### config.mk
export PLATFORM = ihp-sg13g2
export DESIGN_NAME = mux_select_sequencer
export DESIGN_NICKNAME = d
export VERILOG_FILES = /design/src/rtl/mux_select_sequencer.sv
export SDC_FILE = /design/constraint.sdc
export NUM_CORES = 1
export LEC_CHECK = 0
export BUFFER_PORTS_ARGS = -buffer_cell sg13g2_buf_2
export CELL_PAD_IN_SITES_DETAIL_PLACEMENT = 1
export CELL_PAD_IN_SITES_GLOBAL_PLACEMENT = 2
export CORE_AREA = 18 18 81 84
export DETAILED_ROUTE_END_ITERATION = 10
export DIE_AREA = 0 0 99 102
export PLACE_DENSITY = 0.86
export REMOVE_ABC_BUFFERS = 1
export SETUP_SLACK_MARGIN = 0.05
export SYNTH_ARGS = -nofsm -noshare
export SYNTH_HDL_FRONTEND = slang
export SYNTH_SLANG_ARGS = --single-unit
### constraint.sdc
create_clock -name clk -period 1.08 [get_ports clk]
set_input_delay 0.162 -clock clk [delete_from_list [all_inputs] [get_ports clk]]
set_output_delay 0.162 -clock clk [all_outputs]
set_load 0.1 [all_outputs]
### src/rtl/mux_select_sequencer.sv
// rtl/mux_select_sequencer.sv - round-robin registered select generator for a 4-to-1 mux
`timescale 1ns/1ps

module mux_select_sequencer #(
    parameter int HOLD_MAX = 15,
    parameter int CW       = 4
) (
    input  logic       clk,
    input  logic       rst_n,
    input  logic [3:0] req,
    input  logic       rel,
    output logic [1:0] s,
    output logic [3:0] gnt,
    output logic       busy,
    output logic       tout
);

    typedef enum logic {
        IDLE,
        HOLD
    } state_t;

    localparam logic [CW-1:0] HOLD_CNT = CW'(HOLD_MAX);

    state_t        state_q, state_d;
    logic [1:0]    ptr_q, ptr_d;
    logic [CW-1:0] cnt_q, cnt_d;
    logic [1:0]    s_q, s_d;
    logic [3:0]    gnt_q, gnt_d;
    logic          tout_q, tout_d;

    logic          pick_valid;
    logic [1:0]    pick_idx;
    logic [1:0]    cand;

    // Search starts just after the last winner; offset 4 wraps back onto ptr itself.
    always_comb begin
        pick_valid = 1'b0;
        pick_idx   = ptr_q;
        cand       = '0;
        for (int i = 1; i <= 4; i++) begin
            cand = ptr_q + 2'(i);
            if (!pick_valid && req[cand]) begin
                pick_valid = 1'b1;
                pick_idx   = cand;
            end
        end
    end

    always_comb begin
        state_d = state_q;
        ptr_d   = ptr_q;
        cnt_d   = cnt_q;
        s_d     = s_q;
        gnt_d   = gnt_q;
        tout_d  = 1'b0;
        case (state_q)
            IDLE: begin
                if (pick_valid) begin
                    s_d     = pick_idx;
                    gnt_d   = 4'b0001 << pick_idx;
                    ptr_d   = pick_idx;
                    cnt_d   = CW'(1);
                    state_d = HOLD;
                end
            end
            HOLD: begin
                // s is left untouched on grant end so the mux output stays put.
                if (rel || !req[s_q]) begin
                    gnt_d   = 4'b0000;
                    state_d = IDLE;
                end else if (cnt_q == HOLD_CNT) begin
                    gnt_d   = 4'b0000;
                    tout_d  = 1'b1;
                    state_d = IDLE;
                end else begin
                    cnt_d = cnt_q + CW'(1);
                end
            end
            default: begin
                gnt_d   = 4'b0000;
                state_d = IDLE;
            end
        endcase
    end

    always_ff @(posedge clk or negedge rst_n) begin
        if (!rst_n) begin
            state_q <= IDLE;
            ptr_q   <= 2'd3;
            cnt_q   <= '0;
            s_q     <= 2'd0;
            gnt_q   <= 4'b0000;
            tout_q  <= 1'b0;
        end else begin
            state_q <= state_d;
            ptr_q   <= ptr_d;
            cnt_q   <= cnt_d;
            s_q     <= s_d;
            gnt_q   <= gnt_d;
            tout_q  <= tout_d;
        end
    end

    assign s    = s_q;
    assign gnt  = gnt_q;
    assign busy = |gnt_q;
    assign tout = tout_q;

endmodule
After elaboration in Yosys (flattened, before gate mapping) --
Cells that the tools add are included.
Word-level totals: register bits 14, latch bits 0, memory bits (writable) 0, memory bits (read-only) 0, input port bits 7, output and inout port bits 8, logic and storage cells 67, memories kept 0
Cells by class: add/subtract/negate cells 4, multiply operators 0, divide/modulo/power cells 0, magnitude comparators 5, equality and inequality tests 5, shift operators 1, multiplexer cells 33, bitwise operators 1, reductions and logical operators 12
Operators by type and width (number):
- 4-bit 2-to-1 mux | 6
- 4-bit one-hot mux with 2 select lines | 2
- 2-bit by 3-bit less-than comparator with 1-bit output, second input constant | 5
- 1-bit 2-to-1 mux | 15
- 1-bit binary-select mux with 2-bit select | 5
- 2-bit 2-to-1 mux | 4
- 2-bit inequality test, second input constant | 3
- 2-bit adder, second input constant | 2
- 4-bit by 1-bit adder with 4-bit output, second input constant | 1
- 4-bit equality test, second input constant | 1
- 1-bit zero test | 4
- 2-bit AND reduction | 2
- 4-bit OR reduction | 1
- 1-bit by 2-bit << shifter with 4-bit output, first input constant | 1
- 1-bit logical AND | 3
- 3-bit by 1-bit inequality test with 1-bit output, second input constant | 1
- 3-bit AND reduction | 1
- 2-bit by 1-bit adder with 2-bit output, second input constant | 1
- 1-bit one-hot mux with 2 select lines | 1
- 1-bit logical OR | 1
- 1-bit NOT | 1

Logic depth before layout (Yosys ltp) --
Gate-level depths: netlist (run 1).
word-level depth 16, gate-level depth with buffers 6, mapped depth without buffers 5

Least setup slack after synthesis (run 1) --
Ideal clock, no wire load.
path kind reg2reg, start register s_q[0] (netlist: s[0]), end register cnt_q[2], library setup time 0.128 ns, data arrival time 1.239 ns, required time 0.952 ns, slack -0.287 ns, stages on the path, launching flop included 7, buffers on the path 1, clock period less this slack 1.367 ns, cells stage by stage dfrbpq_1 > mux4_1 > and3_1 > buf_8 > nand3_1 > xor2_1 > o21ai_1
On the way: cells in the longest elaborated chain, start to end 6
RTL lines:
- from (decl) | RTL line 28 | logic [1:0] s_q, s_d;
- from (signal assigned) | RTL line 92 | s_q <= 2'd0;
- from (signal assigned) | RTL line 99 | s_q <= s_d;
- 1-bit binary-select mux with 2-bit select | RTL line 69 | if (rel || !req[s_q]) begin
- 1-bit 2-to-1 mux (not written as such) | RTL line 69
- 1-bit zero test | RTL line 69
- 1-bit logical OR | RTL line 69
- 2-bit inequality test (no source line)
- 3-bit AND reduction (no source line)
- to (signal assigned) | RTL line 98 | cnt_q <= cnt_d;
- to (decl) | RTL line 27 | logic [CW-1:0] cnt_q, cnt_d;
Every way passes these cells. The select of a mux whose other input is x is not followed. A chain may end at the register's enable or synchronous reset.

Worst setup path in the final report (run 1) --
start register s_q[0] (netlist: s[0]), end register gnt_q[3] (netlist: gnt[3])
On the way: cells in the longest elaborated chain, start to end 6, elaborated cells between the ends (all ways) 8, those cells by class eq/ne (1); mux (4); reduce/logical (3)
RTL lines:
- 1-bit binary-select mux with 2-bit select (*) | RTL line 69
- 1-bit 2-to-1 mux (not written as such) (*) | RTL line 69
- 1-bit zero test (*) | RTL line 69
- 1-bit logical OR (*) | RTL line 69
- 4-bit 2-to-1 mux or 3-bit by 1-bit inequality test with 1-bit output (tied branches)
- 4-bit one-hot mux with 2 select lines or 2-bit AND reduction (tied branches)
- to (signal assigned) | RTL line 100 | gnt_q <= gnt_d;
- to (decl) | RTL line 29 | logic [3:0] gnt_q, gnt_d;
Every way passes the cells marked *; elsewhere a longest branch is shown, timed or not. The select of a mux whose other input is x is not followed.

==> impl_summary.md, run 1 <==
Run status
The run finished with clean final reports.

Logic synthesis
The largest area contributor in the synthesized netlist is sg13g2_dfrbpq_1. Averaged over all synthesized cells, the footprint is 17.23 µm². After synthesis, the most frequently instantiated cells are sg13g2_dfrbpq_1 (14), sg13g2_nor2b_1 (8), sg13g2_o21ai_1 (8), sg13g2_nand2_1 (7). The count of distinct cell types in the synthesized netlist is 25. After synthesis, the cell types taking the most area are sg13g2_dfrbpq_1 (50%), sg13g2_nor2b_1 (5.3%), sg13g2_o21ai_1 (5.3%). The fraction of synthesized cell area taken by the top area cell type is 50.41%.

The most used flip-flop cell after synthesis is sg13g2_dfrbpq_1. Synthesis inferred 14 register bits. For this run, the number of Yosys warnings is 1.

The cell area that synthesis handed to floorplanning was 0.001361 mm². Sequential cells were found to cover 50.41% of the synthesized design area. The synthesized netlist cell count is 79. The most repeated cell in the gate-level netlist after synthesis is sg13g2_dfrbpq_1.

STA
The worst-margin pin slew is 214.7 ps. The max-fanout violation count is 0. Setup repair after global routing could not meet its margin everywhere.

The number of slew-limit violations in the final report was 0. The final critical path takes up 93.09% of the cycle. The relative max-transition margin is 91.44%. Setup violations remaining at the end of the flow were counted as 0. The clock tree skew after final layout is 5.308 ps. The number of failing hold endpoints at the final stage is 0. The post-layout minimum cycle time is 1005 ps. The fmax is 0.9946 GHz.

Floorplanning
The placement row count is 17. The number of tap instances is 0. The floorplan step defined a core boundary enclosing 0.004010 mm². The die area is 0.01010 mm².

The vertical extent of the die is 102 µm. The initial cell density of the core is 33.94%. 15 I/O pins were placed. In this run the horizontal extent of the chip is 99 µm.

Route
The detail route stage leaves a number of antenna-violating nets equal to 0. The count of TritonRoute iterations in the first routing pass is 4. The total wire length is 2718 µm. The detailed-route vias per instance is 6.028.

The routed wire length per instance is 25.17 µm. The remaining design rule violation count is 0. The final route contains 651 vias.

In this run, the number of DRC markers left after iteration 0 of detailed routing was 63.

Pwr
The share of power burned in registers is 45.0%. The total power draw is 2.435 mW. The switching power summed over all nets is 1.027 mW. Cell internal power was estimated by the tool at 1.408 mW. Of the total power, combinational logic draws 48.6%. The part of the total power dissipated in the clock network is 6.4%.

In this run the static leakage power is 144.5 nW. Net switching is 42.17% of the power. The maximum VDD drop is 7.427 mV. The total power per unit cell area is 1520 mW/mm².

GRT
In the global route stage, Metal3 resource usage came out at 5.574%. The number of global-route vias before repair is 677. For this run, the total global-route usage over all layers was measured as 3.932%. The fraction of Metal2 tracks used by global routing is 10.67%. Global routing used 0% of the available Metal4 tracks.

Global routing finished with a remaining overflow of 0. The largest net degree at the start of global routing is 9. The first global-routing pass estimated 4269 µm of wire. After global routing, the most crowded layer is Metal2.

The number of antenna violations at the first check in global routing is 0.

Layout
In the final layout, the multi-input gates occupy 626.0 µm². The storage element area is 689.5 µm². The number of fill cells is 305.

The number of nets in the finished design is 117. Relative to the synthesized area, the layout overhead comes to 17.73%. The count of antenna diodes in the layout is 0.

The fraction of final layout cells with drive strength greater than 1 is 23.15%. The total non-filler cell area in the finished layout is 0.001602 mm².

Run
The max-cap violation count is 0.

Clocking
TritonCTS created 3 clock buffers. CTS built an H-tree with a depth of 1. Clock-pin slew was measured on the worst setup and hold paths at 80 ps. The later pin in the worst-skew pair is clocked with a latency of 180 ps. The root buffer cell is sg13g2_buf_2. The clock passes through at most 2 buffers. Hold repair after CTS inserted 0 buffers.

TritonCTS built the clock tree. The total clock sinks is 14.

Worst setup path
The worst setup path is launched from a flop. Data on the critical path arrives at its endpoint at 1060 ps. The critical path in this run is classified as flop to flop. Along the worst path, the maximum fanout reaches 6. Data on the critical path is required at its endpoint by 1140 ps. STA classifies the critical path endpoint as a flop.

Placement
After legalization and detailed placement, the total HPWL measured 2161 µm. The routability congestion estimate is 0.4744. The number of I/O port buffers is 14. The post-placement cell area is 0.001539 mm².

Hold path
The class of the tightest hold or removal check is input pin to async pin.
## flip-flops by register name (all words and copies together) (netlist names)
signal   count
ptr_q        2
state_q      1
cnt_q        4
gnt          4
tout         1
s            2
## cell usage in the layout (no fill, tap or decap), drive strengths merged, types with 2 or more instances in the layout
cell / n
and3: 2
nor2b: 8
dfrbpq: 14
nand3: 3
o21ai: 8
nand4: 2
buf: 31
nor2: 3
or2: 4
nand2: 7
a21o: 2
a22oi: 5
a21oi: 4
inv: 5
mux2: 2
## worst paths after layout
path,startpoint,to,slack (ps),cells past startpoint
hold reg to reg,cnt_q[3],cnt_q[3],310,2
setup / recovery,s[0],gnt[3],70,5
min in group clk,rel,tout,290,4
max in group asynchronous,rst_n,tout,660,2
setup reg to reg,s[0],gnt[3],70,5
hold / removal,rst_n,gnt[0],180,1
## layout make-up
class	count	share of cell area [%]
clock buffers	3	1.699
inverters	5	1.699
multi-input cells	58	39.07
flip-flops and latches	14	43.03
repair buffers	28	14.50
## logic make-up (layout without fill, tap and decap cells)
logic type                count (synthesis)  after routing  share of synthesized area (%)
and+or+nand+nor                          34             34                          23.87
AOI/OAI and AO/OA                        19             19                          13.85
DFF                                      14             14                          50.41
buffers and inverters                     7             36                          4.267
muxes                                     3              3                          5.467
xor gates and xnor gates                  2              2                          2.134
## critical path, cell delays in order (launching register included)
cell	delay, ps
sg13g2_dfrbpq_2	220
sg13g2_mux4_1	240
sg13g2_and3_1	90
sg13g2_buf_2	110
sg13g2_or2_2	150
sg13g2_o21ai_1	80
## routing by layer
metal / wire [µm] / up-vias
Metal3: 1053 / 11
Metal5: 0 / -
Metal2: 1629 / 293
Metal1: - / 347
Metal4: 35 / 0
## stage by stage
stage	setup TNS (ps)	cells	hold WS, ps	util, %	worst slack (ps)
floorplan	-1409	77	259.0	-	-281.4
detailed placement	0	102	294.9	38.37	7.462
finish	0	108	179.6	39.95	74.58
CTS	0	105	172.6	39.19	60.82
global placement	0	102	286.0	38.37	57.66
global route	-23.16	108	155.9	39.95	-23.16
## power by group through the flow
stage                     sequential (mW)  clock (mW)  combinational, mW
after global routing                 1.12       0.186               1.25
after floorplan                      1.44           0              0.538
after CTS                            1.10       0.165               1.16
final                                1.10       0.156               1.18
after detailed placement             1.11           0               1.16
after global placement               1.10           0               1.14
## what timing repair did
| action | 4_1_cts | 5_1_grt |
|---|---|---|
| endpoints found under the setup margin | 4 | 5 |
| pin swaps | 0 | 1 |
| hold endpoints to repair | 0 | 0 |
| setup buffers | 0 | 3 |
| resized for setup | 3 | 2 |
Note: power is estimated with default switching activity, not from simulation.
==> run 2: changes to the inputs <==
- RECOVER_POWER: not set -> 25
==> run 2 against run 1 <==
Via count decreased by 0.15%. First-iteration DRC count is 13% higher. Utilization about the same. Critical path type unchanged. Critical endpoint unchanged. Register-to-register slack barely moved. Global-route usage is the same.
==> impl_summary.md, run 2 (same netlist as run 1, synthesis figures left out) <==
Run status
The flow ran to the end, and the final reports show no timing, DRC or antenna violations.

Placement
The post-placement cell area is 0.001539 mm² (unchanged). The worst slack after detailed placement is 7.462 ps (unchanged). The post-DP HPWL came to 2161 µm (unchanged).

The number of cells in the design after placement is 102 (unchanged). The number of I/O port buffers is 14 (unchanged). The routability congestion estimate is 0.4744 (unchanged).

Layout
The number of fill cells is 306 (+0.33%). The total non-filler cell area in the finished layout is 0.001600 mm² (-0.11%). The storage element area was 689.5 µm² (unchanged). The area of the multi-input gates is 626.0 µm² (unchanged). Leaving out fill and tap cells, the most frequent cell in the layout is sg13g2_buf_2. The fraction of final layout cells with drive strength greater than 1 is 22.22% (-0.93 points). Relative to the synthesized area, the layout overhead comes to 17.60%.

In the layout the commonest cells are sg13g2_buf_2 (18), sg13g2_buf_1 (13), sg13g2_dfrbpq_1 (12). The count of placed standard cells in the final layout, fillers left out is 108 (unchanged). The count of antenna diodes in the layout is 0 (unchanged). The number of nets in the finished design is 117 (unchanged).

Route
The remaining design rule violation count is 0 (unchanged). The via count of the routed design was 650 (-0.15%). The routed wire length per instance is 25.17 µm (unchanged). The amount of wire on Metal3 after detailed routing is 1049 µm (-0.38%). The number of violations reported at the end of detailed-routing iteration 0 is 71 (+13%). The detailed-route vias per instance is 6.019 (-0.15%).

The count of TritonRoute iterations in the first routing pass was 4 (unchanged). The routed length on Metal4 is 42 µm (+20%). The total wire length came to 2718 µm (unchanged). The final antenna-violating net count is 0 (unchanged). The routed length on Metal2 is 1626 µm (-0.18%).

Worst setup path
The setup slack of the worst register-to-register path came to 70 ps (about the same). The type of destination of the critical path is a flop. The endpoint arrival time on the critical path is 1060 ps (about the same). The worst setup path is launched from a flop.

The startpoint identified for the worst register-to-register timing path is s[0]. The start-to-end type of the worst setup path is flop to flop. The largest driver fanout on the critical path is 6 (unchanged). The capture point of the worst reg-to-reg path is gnt[3].

The depth of the worst register-to-register path is 5 (unchanged). The required time of the critical path is 1140 ps (about the same).

STA
The post-layout minimum cycle time is 1005 ps (-0.0002000 ps). The final setup violation count is 0 (unchanged). The worst-case setup margin in the final layout came to 74.58 ps (+0.0002000 ps). Setup repair after global routing could not meet its margin everywhere.

The clock tree skew after final layout is 5.308 ps (unchanged). The fmax is 0.9946 GHz (unchanged). The number of slew-limit violations in the final report was 0 (unchanged). The number of failing hold endpoints at the final stage came to 0 (unchanged). The max-fanout violation count came to 0 (unchanged). The fraction of the cycle the final worst path needs came to 93.09% (about the same). The worst-margin pin slew came to 214.7 ps (unchanged). The relative max-transition margin is 91.44% (unchanged). The setup TNS came to 0 ps (unchanged).

GRT
The number of global-route vias before repair is 677 (unchanged). The largest net degree at the start of global routing is 9 (unchanged). The number of antenna violations at the first check in global routing is 0 (unchanged). The overflow left after global routing is 0 (unchanged). The overall track demand over capacity in global routing came to 3.932% (unchanged). The global-route wire length before repair is 4269 µm (unchanged).

Clocking
The clock transition time at the flip-flop clock pins of the worst setup and hold paths is 80 ps (about the same). The worst-skew pair later-pin latency is 180 ps (about the same). TritonCTS built the clock tree. The maximum buffer depth of the clock tree was 2 (unchanged). The total CTS buffers came to 3 (unchanged). The root buffer cell chosen for the clock tree is sg13g2_buf_2. The total clock sinks is 14 (unchanged). The number of H-tree branching levels came to 1 (unchanged).

Floorplanning
The initial cell density of the core is 33.94% (unchanged). The number of tap instances came to 0 (unchanged). The placement row count is 17 (unchanged). The standard cell core area is 0.004010 mm² (unchanged). The I/O pin total was 15 (unchanged). The horizontal die dimension is 99 µm (unchanged). The die area was 0.01010 mm² (unchanged). The vertical extent of the die is 102 µm (unchanged).

Pwr
The maximum VDD drop is 7.975 mV (+7.4%). The total power per unit cell area is 1520 mW/mm² (about the same). The total power draw came to 2.433 mW (about the same).

The leakage component of the power is 144.4 nW (about the same).

Hold path
The class of the tightest hold or removal check is input pin to async pin.

Run
The max-cap violation count is 0 (unchanged).
-- run 2: metal layers --
metal   up-vias  global-route usage (%)  part of all wire [%]
Metal1      347                       -                     -
Metal2      290                   10.67                    60
Metal3       13                   5.574                    39
Metal4        0                       0                   1.5
Metal5        -                       0                     0
-- run 2: power by group --
part | internal (mW) | switching, mW
Combinational | 0.381 | 0.801
Sequential | 0.970 | 0.125
Clock | 0.0560 | 0.100
-- run 2: critical path, stage by stage (launching register included) --
cell and delay (ps):
sg13g2_dfrbpq_2 220, sg13g2_mux4_1 240, sg13g2_and3_1 90, sg13g2_buf_2 110, sg13g2_or2_2 150, sg13g2_o21ai_1 80
-- run 2: final cells by class --
class	count	share of cell area, %
Clock buffer	3	1.701
Inverter	5	1.701
Multi-Input combinational cell	58	39.12
Sequential cell	14	43.08
Timing Repair Buffer	28	14.40
-- run 2: how the worst max path moves through the flow --
stage | from | to | slack [ps] | depth (start not counted)
3_3_place_gp | s[0] | gnt[3] | 60 | 5
5_1_grt | s[0] | cnt_q[2] | -20 | 5
4_1_cts | s[0] | gnt[3] | 60 | 5
6_report | s[0] | gnt[3] | 70 | 5
3_5_place_dp | req[2] | gnt[3] | 7 | 6
2_1_floorplan | s[0] | cnt_q[2] | -280 | 5
-- run 2: metrics by stage --
| step | utilization, % | hold slack (ps) |
|---|---|---|
| after global routing | 39.91 | 206.7 |
| final | 39.91 | 224.3 |
| after floorplan | - | 259.0 |
| after detailed placement | 38.37 | 294.9 |
| after global placement | 38.37 | 286.0 |
| after CTS | 39.19 | 172.6 |
-- run 2: repair_timing --
item	in CTS	in global routing
pin swaps	0	1
hold buffers	0	0
setup buffers	0	3
resized for setup	3	2
endpoints found under the setup margin	4	5
==> run 3: changes to the inputs <==
- CELL_PAD_IN_SITES_DETAIL_PLACEMENT: 1 -> not set
- CELL_PAD_IN_SITES_GLOBAL_PLACEMENT: 2 -> not set
- PLACE_DENSITY: 0.86 -> 0.64
==> run 3 against run 2 <==
Routed wire length fell by 11%. Worst hold slack better by 64 ps. Fmax rose by 0.76%. Clock-buffer cell count is the same. Power is 0.66% lower. Sequential share of layout area grew 0.57 points. Clock power fell by 6%. Design area down 0.79%. Cell count down 0.93%. Utilization fell by 0.32 points. Die area unchanged. Critical endpoint unchanged. Highest routed layer unchanged.
==> impl_summary.md, run 3 (same netlist as run 1, synthesis figures left out) <==
Floorplanning
The number of tap instances came to 0 (unchanged). The die area is 0.01010 mm² (unchanged). The standard cell core area is 0.004010 mm² (unchanged).

The vertical extent of the die came to 102 µm (unchanged). The initial cell density of the core is 33.94% (unchanged). The placement row count is 17 (unchanged). The I/O pin total is 15 (unchanged). The horizontal die dimension is 99 µm (unchanged).

Clocking
The clock transition time at the flip-flop clock pins of the worst setup and hold paths is 70 ps (about the same). The total CTS buffers is 3 (unchanged). TritonCTS built the clock tree. The total clock sinks is 14 (unchanged). The maximum buffer depth of the clock tree was 2 (unchanged). The number of H-tree branching levels is 1 (unchanged). The worst-skew pair later-pin latency is 170 ps (about the same). The root buffer cell is sg13g2_buf_2.

Worst setup path
The endpoint identified for the worst register-to-register timing path is gnt[3]. The master of the slowest instance on the critical path is sg13g2_mux4_1. The largest driver fanout on the critical path is 6 (unchanged). STA classifies the critical path startpoint as a flop. The required time of the critical path is 1130 ps (about the same).

The worst register-to-register path begins at s[0]. The worst setup path is captured at a flop. The setup slack of the worst register-to-register path came to 80 ps (about the same). The endpoint arrival time on the critical path came to 1040 ps (-20 ps). The depth of the worst register-to-register path is 5 (unchanged). Traced cell by cell, the critical path runs through mux4_1 -> and3_1 -> buf_2 -> or2_2 -> o21ai_1.

The start-to-end type of the worst setup path is flop to flop. The highest cell delay on the worst timing path is 230 ps (about the same).

Run
The max-cap violation count is 0 (unchanged).

Pwr
The total power per unit cell area came to 1522 mW/mm² (+0.13%). The maximum VDD drop is 6.689 mV (-16%). The leakage component of the power is 156.5 nW (+8.4%). The total power draw was 2.417 mW (-0.66%).

Layout
From synthesis to final layout, the design area changed by 16.67%. The fraction of final layout cells with drive strength greater than 1 is 22.43% (+0.21 points). The count of antenna diodes in the layout is 0 (unchanged). The final core utilization is 39.59% (-0.32 points). The top cell types in the final layout, fill and taps aside, are sg13g2_buf_2 (18), sg13g2_buf_1 (12), sg13g2_dfrbpq_1 (10). The commonest non-fill, non-tap cell in the layout is sg13g2_buf_2. The number of nets in the finished design is 116 (-0.85%).

Route
The routed wire length per instance came to 22.49 µm (-11%). The total wire length is 2406 µm (-11%). The remaining design rule violation count came to 0 (unchanged). The number of violations reported at the end of detailed-routing iteration 0 was 38 (-46%). The detailed-route vias per instance came to 6.075 (+0.93%).

The count of TritonRoute iterations in the first routing pass is 4 (unchanged). The final antenna-violating net count is 0 (unchanged). The via count of the routed design came to 650 (unchanged).

Hold path
The startpoint identified for the worst hold timing path is rel. The class of the tightest hold or removal check is input pin to flop. The count of cells along the worst hold path is 4. The path with the worst hold slack has its endpoint at tout.

GRT
The number of global-route vias before repair is 631 (-6.8%). The global-route wire length before repair is 3924 µm (-8.1%). The overall track demand over capacity in global routing came to 3.557% (-0.38 points).

The number of antenna violations at the first check in global routing was 0 (unchanged). The largest net degree at the start of global routing is 9 (unchanged). The overflow left after global routing is 0 (unchanged).

STA
The max-fanout violation count was 0 (unchanged). The number of slew-limit violations in the final report is 0 (unchanged). The clock tree skew after final layout is 1.150 ps (-4.159 ps).

The number of failing hold endpoints at the final stage is 0 (unchanged). The post-layout minimum cycle time is 997.8 ps (-7.627 ps). The worst-margin pin slew is 223.1 ps (+8.386 ps). Setup repair after global routing could not meet its margin everywhere.

The fmax is 1.002 GHz (+0.76%). The final setup violation count is 0 (unchanged). The relative max-transition margin is 91.10% (-0.33 points). The fraction of the cycle the final worst path needs is 92.39% (-0.71 points).

Placement
The number of I/O port buffers is 14 (unchanged). The post-DP HPWL is 1935 µm (-10%). The routability congestion estimate is 0.5029 (+6.0%).

Run status
The flow ran to the end, and the final reports show no timing, DRC or antenna violations.
## run 3: changes by cell type in the layout (fill, tap and decap cells not counted)
cell             previous run  this run
sg13g2_dfrbpq_2             2         4
sg13g2_nor2_2               1         0
sg13g2_a21oi_2              1         0
sg13g2_dfrbpq_1            12        10
sg13g2_buf_1               13        12
sg13g2_a21oi_1              3         4
sg13g2_nor2_1               2         3
## run 3: how the worst max path moves through the flow
stage | start | endpoint | cells after the start
6_report | s[0] | gnt[3] | 5
3_5_place_dp | s[0] | gnt[2] | 5
5_1_grt | s[0] | cnt_q[2] | 5
3_3_place_gp | s[0] | gnt[3] | 5
4_1_cts | s[0] | gnt[2] | 5
2_1_floorplan | s[0] | cnt_q[2] | 5
## run 3: critical path: cells and delay by family, from the launching register on
family                 cells  cell delay [ps]
AND/OR/NAND/NOR            2              240
multiplexers               1              230
flip-flops                 1              220
buffers and inverters      1              100
AO/OA/AOI/OAI              1               80
## run 3: area by class of cell
type / count / area (µm²)
Sequential cell: 14 / 693.1
Clock buffer: 3 / 27.22
Timing Repair Buffer: 27 / 223.2
Fill cell: 263 / 2422
Multi-Input combinational cell: 58 / 616.9
Inverter: 5 / 27.22
## run 3: layer usage
metal | GRT usage (%) | routed length [µm] | vias to the layer above
Metal3 | 4.682 | 996 | 10
Metal5 | 0 | 0 | -
Metal1 | - | - | 345
Metal4 | 0 | 50 | 0
Metal2 | 10.11 | 1358 | 295
## run 3: through the flow
step	hold slack, ps	setup WS [ps]	cell area [µm²]	setup TNS [ps]	std cells
after floorplan	259.0	-281.4	1330	-1409	77
after global placement	287.3	47.37	1519	0	99
after detailed placement	292.7	40.13	1519	0	99
after CTS	239.5	79.38	1551	0	102
after global routing	293.2	31.26	1588	0	107
final	288.0	82.21	1588	0	107
## run 3: timing repair
item	CTS	global route
cloned	0	0
setup buffers	0	5
resized for setup	3	2
pin swaps	0	4
setup endpoints to repair	3	4
hold buffers	0	0
## run 3: power breakdown
| group | total [mW] | switching, mW | internal [mW] |
|---|---|---|---|
| logic | 1.17 | 0.790 | 0.383 |
| clock network | 0.147 | 0.0913 | 0.0558 |
| registers | 1.10 | 0.121 | 0.976 |
| total | 2.42 | 1.00 | 1.41 |
